**src/rtl/sort_pkg.sv**
```systemverilog
// Shared helpers for the bitonic sorter: network shape, pair indexing and pair direction.
// Elements are packed little-endian: element i occupies bits [i*W +: W].
package sort_pkg;

  localparam int MAX_LOG_N = 5;

  function automatic int elem_lsb(int i, int w);
    return i * w;
  endfunction

  function automatic int stages(int log_n);
    return log_n * (log_n + 1) / 2;
  endfunction

  function automatic int partner(int i, int j);
    return i ^ j;
  endfunction

  // Lower index of the q-th pair in a column whose distance is 2**jlog.
  function automatic int pair_lo(int q, int jlog);
    return ((q >> jlog) << (jlog + 1)) | (q & ((1 << jlog) - 1));
  endfunction

  function automatic logic pair_asc(int i, int k, logic final_merge, logic desc);
    return final_merge ? !desc : ((i & k) == 0);
  endfunction

endpackage

```
**src/rtl/sort_cas.sv**
```systemverilog
// Combinational compare-and-swap of two operands; no latency, no flow control.
// asc = 1 routes the smaller value to lo; ties pass straight through.
module sort_cas #(
  parameter int W = 3
) (
  input  logic [W-1:0] a,
  input  logic [W-1:0] b,
  input  logic         asc,
  input  logic         is_signed,
  output logic [W-1:0] lo,
  output logic [W-1:0] hi
);

  logic a_gt_b;
  logic b_gt_a;
  logic swap;

  assign a_gt_b = is_signed ? ($signed(a) > $signed(b)) : (a > b);
  assign b_gt_a = is_signed ? ($signed(b) > $signed(a)) : (b > a);
  assign swap   = asc ? a_gt_b : b_gt_a;
  assign lo     = swap ? b : a;
  assign hi     = swap ? a : b;

endmodule

```
**src/rtl/bitonic_sort_pipe.sv**
```systemverilog
// Pipelined bitonic sorter, one register per compare column; latency STAGES edges, 1 vector/cycle.
// A single enable stalls every stage when the output is held; in_ready follows that enable.
module bitonic_sort_pipe
  import sort_pkg::*;
#(
  parameter int LOG_N  = 3,
  parameter int W      = 3,
  parameter int SIGNED = 0
) (
  input  logic                      clk,
  input  logic                      reset,
  input  logic                      in_valid,
  output logic                      in_ready,
  input  logic                      in_desc,
  input  logic [(1<<LOG_N)*W-1:0]   in_data,
  output logic                      out_valid,
  input  logic                      out_ready,
  output logic                      out_desc,
  output logic [(1<<LOG_N)*W-1:0]   out_data
);

  localparam int N      = 1 << LOG_N;
  localparam int STAGES = stages(LOG_N);

  logic [STAGES-1:0][N*W-1:0] stage_dat;
  logic [STAGES-1:0][N*W-1:0] col_in;
  logic [STAGES-1:0][N*W-1:0] col_out;
  logic [STAGES-1:0]          stage_vld;
  logic [STAGES-1:0]          stage_desc;
  logic [STAGES-1:0]          col_vld;
  logic [STAGES-1:0]          col_desc;
  logic                       adv;

  assign adv       = !out_valid || out_ready;
  assign in_ready  = adv;
  assign out_valid = stage_vld[STAGES-1];
  assign out_desc  = stage_desc[STAGES-1];
  assign out_data  = stage_dat[STAGES-1];

  // Column s reads from the input port (s = 0) or from the register after column s-1.
  for (genvar s = 0; s < STAGES; s++) begin : g_col_src
    if (s == 0) begin : g_first
      assign col_in[s]   = in_data;
      assign col_vld[s]  = in_valid;
      assign col_desc[s] = in_desc;
    end else begin : g_next
      assign col_in[s]   = stage_dat[s-1];
      assign col_vld[s]  = stage_vld[s-1];
      assign col_desc[s] = stage_desc[s-1];
    end
  end

  for (genvar kk = 1; kk <= LOG_N; kk++) begin : g_merge
    for (genvar jd = 0; jd < kk; jd++) begin : g_dist
      localparam int JL = kk - 1 - jd;
      localparam int S  = stages(kk - 1) + jd;
      for (genvar q = 0; q < N/2; q++) begin : g_pair
        localparam int LO = pair_lo(q, JL);
        localparam int HI = partner(LO, 1 << JL);
        sort_cas #(.W(W)) u_cas (
          .a         (col_in[S][LO*W +: W]),
          .b         (col_in[S][HI*W +: W]),
          .asc       (pair_asc(LO, 1 << kk, kk == LOG_N, col_desc[S])),
          .is_signed (SIGNED != 0),
          .lo        (col_out[S][LO*W +: W]),
          .hi        (col_out[S][HI*W +: W])
        );
      end
    end
  end

  // Bubbles shift like real vectors so timing never depends on the input pattern.
  always_ff @(posedge clk or negedge reset) begin
    if (!reset) begin
      stage_dat  <= '0;
      stage_vld  <= '0;
      stage_desc <= '0;
    end else if (adv) begin
      stage_dat  <= col_out;
      stage_vld  <= col_vld;
      stage_desc <= col_desc;
    end
  end

endmodule

```
**config.mk**
```make
export PLATFORM = ihp-sg13g2
export DESIGN_NAME = bitonic_sort_pipe
export DESIGN_NICKNAME = d
export VERILOG_FILES = /design/src/rtl/sort_pkg.sv /design/src/rtl/sort_cas.sv /design/src/rtl/bitonic_sort_pipe.sv
export SDC_FILE = /design/constraint.sdc
export NUM_CORES = 1
export LEC_CHECK = 0
export ABC_AREA = 1
export BUFFER_PORTS_ARGS = -buffer_cell sg13g2_buf_2
export CAP_MARGIN = 10
export CORE_MARGIN = 25
export CORE_UTILIZATION = 25
export CTS_CLUSTER_DIAMETER = 40
export DETAILED_ROUTE_END_ITERATION = 6
export PLACE_DENSITY = 0.4
export SLEW_MARGIN = 20
export SYNTH_ARGS = -nofsm -noshare
export SYNTH_HDL_FRONTEND = slang
export SYNTH_SLANG_ARGS = --single-unit
```
**constraint.sdc**
```tcl
create_clock -name clk -period 1.1 [get_ports clk]
set_input_delay 0.055 -clock clk [delete_from_list [all_inputs] [get_ports clk]]
set_output_delay 0.055 -clock clk [all_outputs]
set_load 0.02 [all_outputs]
```
# Word-level counts from Yosys, hierarchy flattened

Cells that the tools add are included.

$lt $le $gt $ge: 36
Mux-type cells: 60
Reduce and logical (&&, ||, !) cells: 2

Operators with widths:

| kind               | number |
|---|---|
| $mux W3            | 48 |
| $gt A3 B3 Y1       | 36 |
| $mux W1            | 12 |
| $logic_not A1 Y1   | 1 |
| $logic_or A1 B1 Y1 | 1 |

Register bits: 156
Output and inout bits: 27
Logic and storage cells: 106

# Depth between registers and ports, before layout

Gate-level depths: netlist of run 1.

Depth after elaboration: 3
Mapped depth: 11

# Cells and area by module

Synthesis of run 1 repeated with hierarchy kept, for this count alone.

Cell total of the unflattened synthesis: 1906
Area total of the unflattened synthesis: 23547.3 µm²

Modules (own cells, without submodules):

| module            | instances | cells each | area each (µm²) | sequential area each (µm²) |
|---|---|---|---|---|
| bitonic_sort_pipe | 1         | 682        | 13139.9         | 7642.3 |
| sort_cas          | 24        | 51         | 433.6           | 0.0 |

# Least setup slack after synthesis of run 1

No wires, ideal clock.

Kind: register to register
Start point: register stage_dat, in the netlist col_in[120]
End point: register stage_dat, in the netlist out_data[0]
Data arrival time: 812 ps
Slack: 169 ps
Stages on the path, launching flop included: 11
Buffers on the path: 1
Clock period less this slack: 931 ps
Cell sequence: dfrbpq_1 inv_4 nand2_2 nand2_2 a21oi_2 nand3_1 buf_8 nand2_2 nand2_2 nand3_1 nand2_2

Cells in the longest elaborated chain, start to end: 3
Elaborated cells between the ends (all ways): 4
Classes of those cells: order compare: 2; mux: 2

Ends and longest elaborated chain:

| element                                | line                           | RTL |
|---|---|---|
| start: declaration                     | bitonic_sort_pipe.sv:25        | `logic [STAGES-1:0][N*W-1:0] stage_dat;` |
| start signal: assignment               | bitonic_sort_pipe.sv:79        | `stage_dat <= col_out;` |
| $gt A3 B3 Y1, on equally long branches | sort_cas.sv:18, sort_cas.sv:19 |  |
| $mux W1                                | sort_cas.sv:20                 | `assign swap = asc ? a_gt_b : b_gt_a;` |
| $mux W3 *                              | sort_cas.sv:21                 | `assign lo = swap ? b : a;` |

Every way passes the cells marked *; elsewhere a longest branch is shown, timed or not.
A chain may end at the register's enable or synchronous reset.

# Worst setup path in the final report of run 1

Start point: input port in_data[16]
End point: register stage_dat, in the netlist col_in[39]

Cells in the longest elaborated chain, start to end: 2

Ends and longest elaborated chain:

| element            | line                    | RTL |
|---|---|---|
| start: declaration | bitonic_sort_pipe.sv:15 | `input logic [(1<<LOG_N)*W-1:0] in_data,` |
| $gt A3 B3 Y1       | sort_cas.sv:18          | `assign a_gt_b = is_signed ? ($signed(a) > $signed(b)) : (a > b);` |
| $mux W3            | sort_cas.sv:22          | `assign hi = swap ? a : b;` |

No other way between the ends.

==> results of run 1 <==
worst max-delay path: stages:
cell and delay (ns):
dlygate4sd3_1 0.36, buf_2 0.09, nand2b_1 0.10, inv_1 0.05, a21oi_2 0.10, nand2_1 0.06
nand2_1 0.05, dlygate4sd3_1 0.38, a22oi_1 0.07
worst max path at each step:
| stage | start | end | cells past startpoint |
|---|---|---|---|
| after floorplan | col_in[120]$_DFFE_PN0P_ | out_data[0]$_DFFE_PN0P_ | 10 |
| after global placement | stage_vld[5]$_DFFE_PN0P_ | col_in[32]$_DFFE_PN0P_ | 7 |
| after detailed placement | col_in[105]$_DFFE_PN0P_ | col_in[123]$_DFFE_PN0P_ | 10 |
| after CTS | stage_vld[5]$_DFFE_PN0P_ | in_ready | 5 |
| after global routing | col_in[127]$_DFFE_PN0P_ | out_data[7]$_DFFE_PN0P_ | 9 |
| final | in_data[16] | col_in[39]$_DFFE_PN0P_ | 9 |
metal layers:
layer,global-route usage (%),vias to the layer above
Metal5,0,-
Metal4,0.0500,0
Metal3,7.64,101
Metal2,11.9,3672
Metal1,-,4502
cell type report:
| type | instances | share of cell area, % |
|---|---|---|
| clock buffer | 49 | 7.42 |
| clock inverter | 4 | 0.107 |
| inverter | 138 | 4.85 |
| multi-input combinational | 828 | 36.2 |
| sequential | 156 | 37.9 |
| timing repair buffer | 259 | 13.6 |
per-stage QoR:
step	util [%]	hold slack [ns]	instance area (sq um)	worst slack, ns
2_1_floorplan	-	0.152	16400	0.169
3_3_place_gp	27.4	0.236	17800	0.0383
4_1_cts	30.7	0.0614	19900	-0.00329
3_5_place_dp	27.4	0.239	17800	0.0201
6_report	31.3	0.0432	20300	0.0310
5_1_grt	31.3	0.0258	20300	-0.0184
cell families after synthesis:
family	count (synthesis)	synth area share [%]
flops	156	46.5
compound gates	183	11.4
mux	3	0.331
simple gates	637	32.4
buf+inv	183	9.01
xor+xnor	5	0.441
repair_timing:
action	CTS	global route
setup buffers	1	28
hold buffers	34	0
endpoints found under the hold margin	27	0
pin swaps	0	16
setup endpoints to repair	1	69
resized for setup	5	39
cell usage in the layout (no fill, tap or decap), types with 12 or more instances in the layout:
master         instances
buf_16                18
nand2_1              309
nor2_1                31
buf_1                109
nand3_1              175
inv_4                 26
nor2b_1               14
buf_4                 12
a21oi_2               15
inv_2                 20
dfrbpq_2              19
dlygate4sd3_1         33
nand2b_1              16
buf_8                 48
a21oi_1               61
inv_1                 93
o21ai_1               45
dfrbpq_1             137
nand2_2               65
a22oi_1               53
buf_2                 88
power groups by stage:
stage	clock network [mW]	logic [mW]	registers, mW
after floorplan	0	7.92	12.8
after global placement	0	11.1	12.9
after detailed placement	0	11.1	13.0
after CTS	6.41	11.3	12.9
after global routing	6.68	13.1	13.2
final	6.28	11.6	12.9
registers in the layout, indices dropped and copies added (netlist names):
name and flops:
stage_desc 6, out_data 24, col_in 120, stage_vld 6
==> key figures, run 1 <==
Drt
  • DRT Pass-1 Iters: 4
  • Drt total wl: 34.1 mm
  • Drt via density: 5.77
  • Avg WL per Cell: 23.8 um
  • DR top layer: Metal4
  • Remaining antenna violation count after routing: 0
  • DRT Metal2 WL: 19.0 mm
  • Metal4 wire len: 504 um
  • DRC Markers: 0
  • DR iter-0 viols: 340
  • WL Metal3: 14.6 mm
  • DR vias: 8275

Clock tree
  • Clk pin slew, worst setup/hold paths: 0.02 ns
  • Clock latency on the worst-skew pair: 0.37 ns
  • CTS tree: done
  • Max clock buf depth: 3
  • Root Driver: buf_8
  • Clock tree sinks: 156
  • TritonCTS Buffers: 49
  • H-tree depth reported by CTS: 5

Floorplanning
  • Row cnt: 67
  • Die H: 306 um
  • Core Region: 64800 sq um
  • Die Span X: 306 um
  • Starting Density: 25.4%
  • IO Pins: 56
  • Tap cell instance count: 0
  • Die area: 93900 sq um

Global route
  • Total grt overflow: 0
  • Tot GR Track Use: 4.80%
  • Antenna violations before repair: 0
  • First-pass GRT wire length: 53.4 mm
  • Vias in the first global route: 8473
  • Largest net degree at the start of global routing: 17

Pwr
  • Power after layout: 30.8 mW
  • PwrDens: 1520 nW/um^2
  • Leak: 2900 nW
  • Reg power frac: 41.9%
  • Max IR drop VDD: 0.0531 V
  • Clk pwr share: 20.4%
  • Cell Int Power: 20.6 mW
  • Net Sw Frac: 33.1%
  • Sw power: 10.2 mW
  • Comb pwr share: 37.7%

Cells and area
  • Ant diodes: 0
  • Multi-input gate area: 7330 sq um
  • Layout cell share with drive strength beyond 1: 22.9%
  • Area growth, synth to finish: 23.2%
  • Sequential standard cell area: 7680 sq um
  • Fin nets: 1461
  • Final std cells w/o fill: 1434
  • Filler cells: 4368

STA
  • Final Hold Viols: 0
  • Worst slew margin relative to its limit: 90.7%
  • Max-fanout violation count: 1
  • Tcrit/Tclk final: 97.2%
  • Pins over their slew limit: 0
  • Slew of the pin with the lowest slew margin: 0.232 ns
  • Max Clk Rate: 935 MHz
  • Final setup TNS: 0 ns
  • Max Clock Skew: 0.00560 ns
  • Final Critical Period: 1.07 ns
  • RSZ-0062 raised after global routing: true
  • Setup violations, final: 0

Critical path
  • Worst r2r src: col_in[92]$_DFFE_PN0P_
  • WP data required: 1.34 ns
  • Crit Path Class: primary input to flip-flop
  • FF-to-FF End: col_in[102]$_DFFE_PN0P_
  • Crit. End Element: flip-flop
  • Nature of the critical path startpoint: primary input
  • R2R cell count: 10
  • CP max FO: 6
  • CP Data Arrival Time: 1.31 ns
  • Worst reg-to-reg setup slack: 0.05 ns

Min path
  • Worst Hold Depth: 6
  • Hold Path Sink: col_in[65]$_DFFE_PN0P_
  • Hold WC Path Type: primary input to flip-flop
  • Min-delay src: out_ready

Synth
  • Seq/Total Area, Yosys: 46.5%
  • Synth Warn #: 1
  • Count of cell types in the netlist: 27
  • Syn Inst Count: 1167
  • Yosys reg bits: 156
  • Yosys top cell by area: dfrbpq_1
  • Top_reg_cell synth: dfrbpq_1
  • Mapped Area: 16400 sq um
  • Synth top area cells: dfrbpq_1 46%, nand2_1 14%, nand3_1 9.7%
  • Syn avg cell area: 14.1 sq um
  • Top-count cell post-synth: nand2_1
  • Yosys top cell area share: 46.5%
  • Top post-synthesis cells by count: 310 x nand2_1, 175 x nand3_1, 156 x dfrbpq_1
  • Syn_nets: 1196

Placement
  • Detailed Place HPWL: 26.6 mm
  • Count of input and output buffers: 55
  • Cells after DPL: 1320
  • RD Place Congestion: 0.485

Flow run
  • Max Cap Viol: 0

Run status
  • Failing checks: fanout limit
  • Status: finished with violations
Note: power is estimated with default switching activity, not from simulation.
==> inputs of run 2 (changes only) <==
--- a/config.mk
+++ b/config.mk
@@ -6,13 +6,14 @@
 export NUM_CORES = 1
 export LEC_CHECK = 0
 export ABC_AREA = 1
-export BUFFER_PORTS_ARGS = -buffer_cell sg13g2_buf_2
-export CAP_MARGIN = 10
+export CAP_MARGIN = 20
 export CORE_MARGIN = 25
 export CORE_UTILIZATION = 25
 export CTS_CLUSTER_DIAMETER = 40
 export DETAILED_ROUTE_END_ITERATION = 6
-export PLACE_DENSITY = 0.4
+export DONT_BUFFER_PORTS = 1
+export HOLD_SLACK_MARGIN = 0.05
+export PLACE_DENSITY = 0.39
 export SLEW_MARGIN = 20
 export SYNTH_ARGS = -nofsm -noshare
 export SYNTH_HDL_FRONTEND = slang
==> run 2 against run 1 <==
  * The flow finishes with violations (hold timing, fanout limit)
  * Combinational power decreased by 5%
  * Fmax increased by 0.93%
  * Sequential share of layout area increased by 1.2 points
  * Global-route usage decreased by 0.088 points
  * Sequential power increased by 3%
  * Flip-flop and latch count unchanged
  * Core utilization decreased by 0.91 points
  * Hold slack got worse by 0.20 ns
  * Critical endpoint is now col_in[31]$_DFFE_PN0P_
  * Largest cell class unchanged
==> key figures, run 2 (synthesis gave the netlist of run 1 again) <==
Floorplanning
  • IO Pins: 56 (unchanged)
  • Core Region: 64800 sq um (unchanged)
  • Die area: 93900 sq um (unchanged)
  • Starting Density: 25.4% (unchanged)
  • Die H: 306 um (unchanged)
  • Row cnt: 67 (unchanged)
  • Die Span X: 306 um (unchanged)
  • Tap cell instance count: 0 (unchanged)

Placement
  • RD Place Congestion: 0.481 (-0.78%)
  • Area post-placement: 17100 sq um (-3.7%)
  • Count of input and output buffers: 0 (-100%)
  • Setup slack at placement: -0.0108 ns (-0.0309 ns)
  • Detailed Place HPWL: 24.5 mm (-7.8%)

STA
  • Pins over their slew limit: 0 (unchanged)
  • Setup violations, final: 0 (unchanged)
  • Worst Slack Setup Final: 0.0409 ns (+0.00990 ns)
  • Hold_ws: -0.159 ns (-0.202 ns)
  • Worst slew margin relative to its limit: 76.0% (-15 points)
  • Max Clk Rate: 944 MHz (+0.93%)
  • Slew of the pin with the lowest slew margin: 0.602 ns (+0.370 ns)
  • Tcrit/Tclk final: 96.3% (-0.90 points)
  • Max-fanout violation count: 2 (+1)
  • Final Critical Period: 1.06 ns (-0.00990 ns)
  • RSZ-0062 raised after global routing: true
  • Max Clock Skew: 0.00656 ns (+0.000960 ns)
  • Final Hold Viols: 52 (+52)

Critical path
  • CP max FO: 6 (unchanged)
  • CP dominant cell by count: dlygate4sd3_1
  • Crit. End Element: flip-flop
  • Worst path slowest cell: dlygate4sd3_1
  • Crit-path cells: dlygate4sd3_1 > xnor2_1 > a21oi_2 > inv_1 > nand2_1 > dlygate4sd3_1 > a22oi_1
  • WP data required: 1.35 ns (about the same)
  • Crit Path Class: primary input to flip-flop
  • R2R cell count: 9 (-1)
  • Max stage delay on crit path: 0.41 ns (+0.03 ns)
  • Nature of the critical path startpoint: primary input
  • CP Data Arrival Time: 1.31 ns (about the same)

Drt
  • DRC Markers: 0 (unchanged)
  • WL Metal3: 14.8 mm (+0.90%)
  • Avg WL per Cell: 24.7 um (+3.9%)
  • Drt total wl: 33.4 mm (-1.9%)
  • Drt via density: 5.86 (+1.5%)
  • Remaining antenna violation count after routing: 0 (unchanged)
  • DR vias: 7924 (-4.2%)
  • DRT Pass-1 Iters: 4 (unchanged)
  • DRT Metal2 WL: 18.3 mm (-3.3%)
  • Metal4 wire len: 335 um (-34%)
  • DR iter-0 viols: 348 (+2.4%)

Global route
  • Tot GR Track Use: 4.71% (-0.088 points)
  • Largest net degree at the start of global routing: 157 (+140)
  • First-pass GRT wire length: 52.3 mm (-2.0%)
  • Antenna violations before repair: 0 (unchanged)
  • Total grt overflow: 0 (unchanged)
  • Vias in the first global route: 8121 (-4.2%)

Run status
  • Failing checks: hold timing, fanout limit
  • Status: finished with violations

Clock tree
  • Clock tree sinks: 156 (unchanged)
  • Clock latency on the worst-skew pair: 0.38 ns (about the same)
  • Clk pin slew, worst setup/hold paths: 0.03 ns (about the same)
  • CTS tree: done
  • TritonCTS Buffers: 49 (unchanged)
  • H-tree depth reported by CTS: 5 (unchanged)
  • Root Driver: buf_8
  • Max clock buf depth: 3 (unchanged)

Min path
  • Hold WC Path Type: primary input to asynchronous set/reset pin

Cells and area
  • Largest register FFs: 120 (unchanged)
  • Filler cells: 4417 (+1.1%)
  • Ant diodes: 0 (unchanged)
  • Fin nets: 1380 (-5.5%)
  • Area growth, synth to finish: 19.6%
  • Commonest non-fill, non-tap cell in the layout: nand2_1
  • Most frequent cells in the layout: 306 x nand2_1, 175 x nand3_1, 131 x dfrbpq_1
  • Final instance area: 19700 sq um (-2.9%)
  • Finished Core Util: 30.4% (-0.91 points)
  • Layout cell share with drive strength beyond 1: 20.3% (-2.6 points)

Pwr
  • Leak: 2930 nW (+1.0%)
  • PwrDens: 1550 nW/um^2 (+2.1%)
  • Max IR drop VDD: 0.0353 V (-34%)

Flow run
  • Max Cap Viol: 0 (unchanged)
[run 2: worst max-delay path: cells and delay by family]
family,cells,cell delay [ns]
AO/OA/AOI/OAI,2,0.20
XOR/XNOR,1,0.14
buffers and inverters,3,0.86
AND/OR/NAND/NOR,1,0.05
[run 2: per-stage QoR]
stage	power, mW	setup TNS, ns	hold WS, ns	std cells
CTS	30.4	0	-0.0901	1326
global route	32.9	-0.168	0.0516	1353
global placement	23.8	0	0.167	1233
floorplan	20.7	0	0.152	1167
detailed placement	23.8	-0.0108	0.165	1234
finish	30.5	0	-0.159	1353
[run 2: path summary, 6_finish.rpt]
| check | slack [ns] | endpoint | start |
|---|---|---|---|
| worst max register to register | 0.07 | col_in[111]$_DFFE_PN0P_ | col_in[89]$_DFFE_PN0P_ |
| worst min-delay path | -0.16 | col_in[45]$_DFFE_PN0P_ | reset |
| worst max-delay path | 0.04 | col_in[31]$_DFFE_PN0P_ | in_data[8] |
| worst min register to register | 0.28 | stage_vld[5]$_DFFE_PN0P_ | stage_vld[4]$_DFFE_PN0P_ |
| min in group clk | 0.15 | col_in[35]$_DFFE_PN0P_ | in_data[11] |
| max in group asynchronous | 0.34 | stage_desc[1]$_DFFE_PN0P_ | reset |
[run 2: cell type report]
type	count	area, sq um	area share (%)
inverter	138	967	4.92
timing repair buffer	178	2120	10.8
sequential	156	7690	39.1
multi-input combinational	828	7370	37.5
clock inverter	4	21.8	0.111
clock buffer	49	1500	7.65
[run 2: what timing repair did]
action | 4_1_cts | 5_1_grt
gates cloned | 0 | 0
hold buffers | 37 | 1
setup endpoints to repair | 5 | 70
hold endpoints to repair | 98 | 21
gates resized for setup | 7 | 42
setup buffers | 2 | 27
pin swaps | 0 | 23
[run 2: metal layers]
| metal | global-route usage (%) | part of all wire (%) | up-vias |
|---|---|---|---|
| Metal1 | - | - | 4338 |
| Metal2 | 11.5 | 55 | 3524 |
| Metal3 | 7.71 | 44 | 62 |
| Metal4 | 0 | 1.0 | 0 |
| Metal5 | 0 | 0 | - |
[run 2: where the power goes]
part	switching, mW	total, mW	internal (mW)
Combinational	6.39	11.0	4.57
Sequential	1.71	13.3	11.6
Clock	1.97	6.29	4.32
Total	10.1	30.5	20.4
==> inputs of run 3 (changes only) <==
--- a/config.mk
+++ b/config.mk
@@ -10,11 +10,13 @@
 export CORE_MARGIN = 25
 export CORE_UTILIZATION = 25
 export CTS_CLUSTER_DIAMETER = 40
+export CTS_CLUSTER_SIZE = 5
 export DETAILED_ROUTE_END_ITERATION = 6
 export DONT_BUFFER_PORTS = 1
 export HOLD_SLACK_MARGIN = 0.05
-export PLACE_DENSITY = 0.39
+export PLACE_DENSITY = 0.38
 export SLEW_MARGIN = 20
 export SYNTH_ARGS = -nofsm -noshare
 export SYNTH_HDL_FRONTEND = slang
+export SYNTH_HIERARCHICAL = 1
 export SYNTH_SLANG_ARGS = --single-unit
==> run 3 against run 2 <==
  * The run still ends with hold timing, fanout limit unresolved
  * Hold slack improved by 0.096 ns
  * Wire length increased by 48%
  * Register-to-register slack worse by 0.03 ns
  * Final cell count grew 68%
  * Flip-flop and latch count did not move
  * Clock skew up 0.012 ns
  * Sequential share of layout area shrank 12 points
  * Design area grew 45%
  * Sequential power barely moved
  * Total power up 31%
==> key figures, run 3 <==
Run status
  • Status: finished with violations
  • Failing checks: hold timing, fanout limit

Pwr
  • Comb pwr share: 44.1% (+8.2 points)
  • Clk pwr share: 22.3% (+1.7 points)
  • Sw power: 14.3 mW (+43%)
  • Net Sw Frac: 36.0% (+3.0 points)
  • Leak: 4170 nW (+42%)
  • Reg power frac: 33.6% (-9.9 points)
  • Max IR drop VDD: 0.0622 V (+76%)
  • PwrDens: 1400 nW/um^2 (-9.7%)
  • Cell Int Power: 25.5 mW (+25%)
  • Power after layout: 39.8 mW (+31%)

Synth
  • Synth Warn #: 27 (+26)
  • Seq/Total Area, Yosys: 32.5% (-14 points)
  • Count of cell types in the netlist: 18 (-33%)
  • Top post-synthesis cells by count: 518 x nand2_1, 467 x nand3_1, 345 x nand2_2
  • Top-count cell post-synth: nand2_1
  • Yosys reg bits: 156 (unchanged)
  • Syn avg cell area: 12.4 sq um (-12%)
  • Synth top area cells: dfrbpq_1 32%, nand3_1 18%, nand2_1 16%
  • Top_reg_cell synth: dfrbpq_1
  • Yosys top cell area share: 32.5% (-14 points)
  • Mapped Area: 23500 sq um (+43%)
  • Syn Inst Count: 1906 (+63%)
  • Yosys top cell by area: dfrbpq_1

Cells and area
  • Commonest non-fill, non-tap cell in the layout: nand2_1
  • Layout cell share with drive strength beyond 1: 25.8% (+5.6 points)
  • Largest register FFs: 120 (unchanged)
  • Final instance area: 28400 sq um (+45%)
  • Ant diodes: 0 (unchanged)
  • Filler cells: 6349 (+44%)
  • Area growth, synth to finish: 20.8%
  • Most frequent cells in the layout: 495 x nand2_1, 467 x nand3_1, 368 x nand2_2
  • Fin nets: 2297 (+66%)

Floorplanning
  • Die area: 127000 sq um (+36%)
  • Die H: 357 um (+16%)
  • Tap cell instance count: 0 (unchanged)
  • IO Pins: 56 (unchanged)
  • Starting Density: 25.4% (+0.046 points)
  • Row cnt: 80 (+19%)
  • Core Region: 92600 sq um (+43%)
  • Die Span X: 357 um (+16%)

Drt
  • DR iter-0 viols: 518 (+49%)
  • DRC Markers: 0 (unchanged)
  • Avg WL per Cell: 21.8 um (-12%)
  • DR vias: 12500 (+57%)
  • DRT Pass-1 Iters: 4 (unchanged)
  • Drt total wl: 49.4 mm (+48%)
  • Remaining antenna violation count after routing: 0 (unchanged)
  • Drt via density: 5.49 (-6.3%)

Global route
  • First-pass GRT wire length: 78.3 mm (+50%)
  • Vias in the first global route: 12400 (+53%)
  • Total grt overflow: 0 (unchanged)
  • Tot GR Track Use: 5.11% (+0.40 points)
  • Antenna violations before repair: 0 (unchanged)
  • Largest net degree at the start of global routing: 157 (unchanged)

Critical path
  • Crit Path Class: flip-flop to flip-flop
  • Nature of the critical path startpoint: flip-flop
  • Crit. End Element: flip-flop
  • WP data required: 1.30 ns (-0.05 ns)
  • CP max FO: 6 (unchanged)
  • CP Data Arrival Time: 1.26 ns (-0.05 ns)

Clock tree
  • Clock latency on the worst-skew pair: 0.31 ns (-0.07 ns)
  • Max clock buf depth: 3 (unchanged)
  • H-tree depth reported by CTS: 5 (unchanged)
  • TritonCTS Buffers: 49 (unchanged)
  • CTS tree: done
  • Clock tree sinks: 156 (unchanged)
  • Root Driver: buf_16
  • Clk pin slew, worst setup/hold paths: 0.02 ns (about the same)

STA
  • Tcrit/Tclk final: 96.4% (+0.14 points)
  • Worst slew margin relative to its limit: 87.6% (+12 points)
  • Max-fanout violation count: 1 (-1)
  • Max Clk Rate: 943 MHz (-0.15%)
  • Final Critical Period: 1.06 ns (+0.00158 ns)
  • Pins over their slew limit: 0 (unchanged)
  • Setup violations, final: 0 (unchanged)
  • RSZ-0062 raised after global routing: true
  • Hold_ws: -0.0633 ns (+0.0957 ns)
  • Slew of the pin with the lowest slew margin: 0.310 ns (-0.292 ns)
  • Final Hold Viols: 27 (-48%)
  • Final setup TNS: 0 ns (unchanged)
  • Max Clock Skew: 0.0185 ns (+0.0119 ns)

Flow run
  • Max Cap Viol: 0 (unchanged)

Placement
  • Detailed Place HPWL: 36.5 mm (+49%)
  • RD Place Congestion: 0.476 (-1.1%)
  • Area post-placement: 24900 sq um (+45%)
  • Count of input and output buffers: 0 (unchanged)

Min path
  • Hold WC Path Type: primary input to asynchronous set/reset pin
run 3: critical path: stages, from the launching register on:
cell      delay (ns)
dfrbpq_1        0.21
xnor2_1         0.16
nor2b_1         0.16
nor2b_2         0.06
nand2_2         0.06
buf_1           0.08
nand3_1         0.07
nand2_1         0.07
nand2_1         0.06
nand2_1         0.03
run 3: power by group through the flow:
stage	combinational (mW)	clock (mW)	sequential, mW
4_1_cts	16.9	9.07	13.3
5_1_grt	19.9	9.37	13.7
2_1_floorplan	13.0	0	13.0
3_5_place_dp	16.7	0	13.3
3_3_place_gp	16.6	0	13.3
6_report	17.6	8.90	13.4
run 3: per-layer routing:
layer	global-route usage, %	up-vias	routed length (um)
Metal4	0	4	901
Metal5	0	-	24
Metal2	12.3	5398	26800
Metal3	8.50	169	21700
Metal1	-	6890	-
run 3: stage by stage:
stage	cells	utilization (%)	setup slack, ns
global placement	2134	26.9	-0.00180
floorplan	1988	-	0.185
detailed placement	2136	26.9	-0.105
finish	2270	30.7	0.0393
CTS	2229	30.0	0.00522
global route	2270	30.7	-0.0552
run 3: logic make-up (layout without fill, tap and decap cells):
logic type                after synthesis  count (layout)  synth area share [%]
and+or+nand+nor                      1499            1499                  56.2
buffers and inverters                 177             459                  7.37
DFF                                   156             156                  32.5
xor gates and xnor gates               48              48                  2.96
AOI/OAI and AO/OA                      24              24                 0.925
other                                   2              84                0.0616
run 3: what timing repair did:
| item | in CTS | in global routing |
|---|---|---|
| endpoints found under the setup margin | 25 | 116 |
| hold buffers | 39 | 1 |
| setup buffers | 1 | 42 |
| gates resized for setup | 8 | 119 |
| hold endpoints to repair | 28 | 2 |
| gates cloned | 0 | 0 |
| pin swaps | 0 | 80 |
run 3: path summary, 6_finish.rpt:
kind	from	to	slack, ns	cells past startpoint
worst min register to register	stage_vld[4]$_DFFE_PN0P_	stage_vld[5]$_DFFE_PN0P_	0.28	1
worst max-delay path	col_in[47]$_DFFE_PN0P_	col_in[64]$_DFFE_PN0P_	0.04	9
min in group clk	out_ready	stage_desc[3]$_DFFE_PN0P_	0.11	5
max in group asynchronous	reset	col_in[139]$_DFFE_PN0P_	0.99	0
worst max register to register	col_in[47]$_DFFE_PN0P_	col_in[64]$_DFFE_PN0P_	0.04	9
worst min-delay path	reset	col_in[135]$_DFFE_PN0P_	-0.06	0
run 3: area by class of cell:
class / count / area, sq um / share of cell area (%)
multi-input combinational: 1571 / 14300 / 50.3
sequential: 156 / 7760 / 27.3
timing repair buffer: 282 / 2840 / 10.0
clock buffer: 49 / 2220 / 7.82
inverter: 124 / 677 / 2.38
tie: 84 / 610 / 2.14
clock inverter: 4 / 21.8 / 0.0766
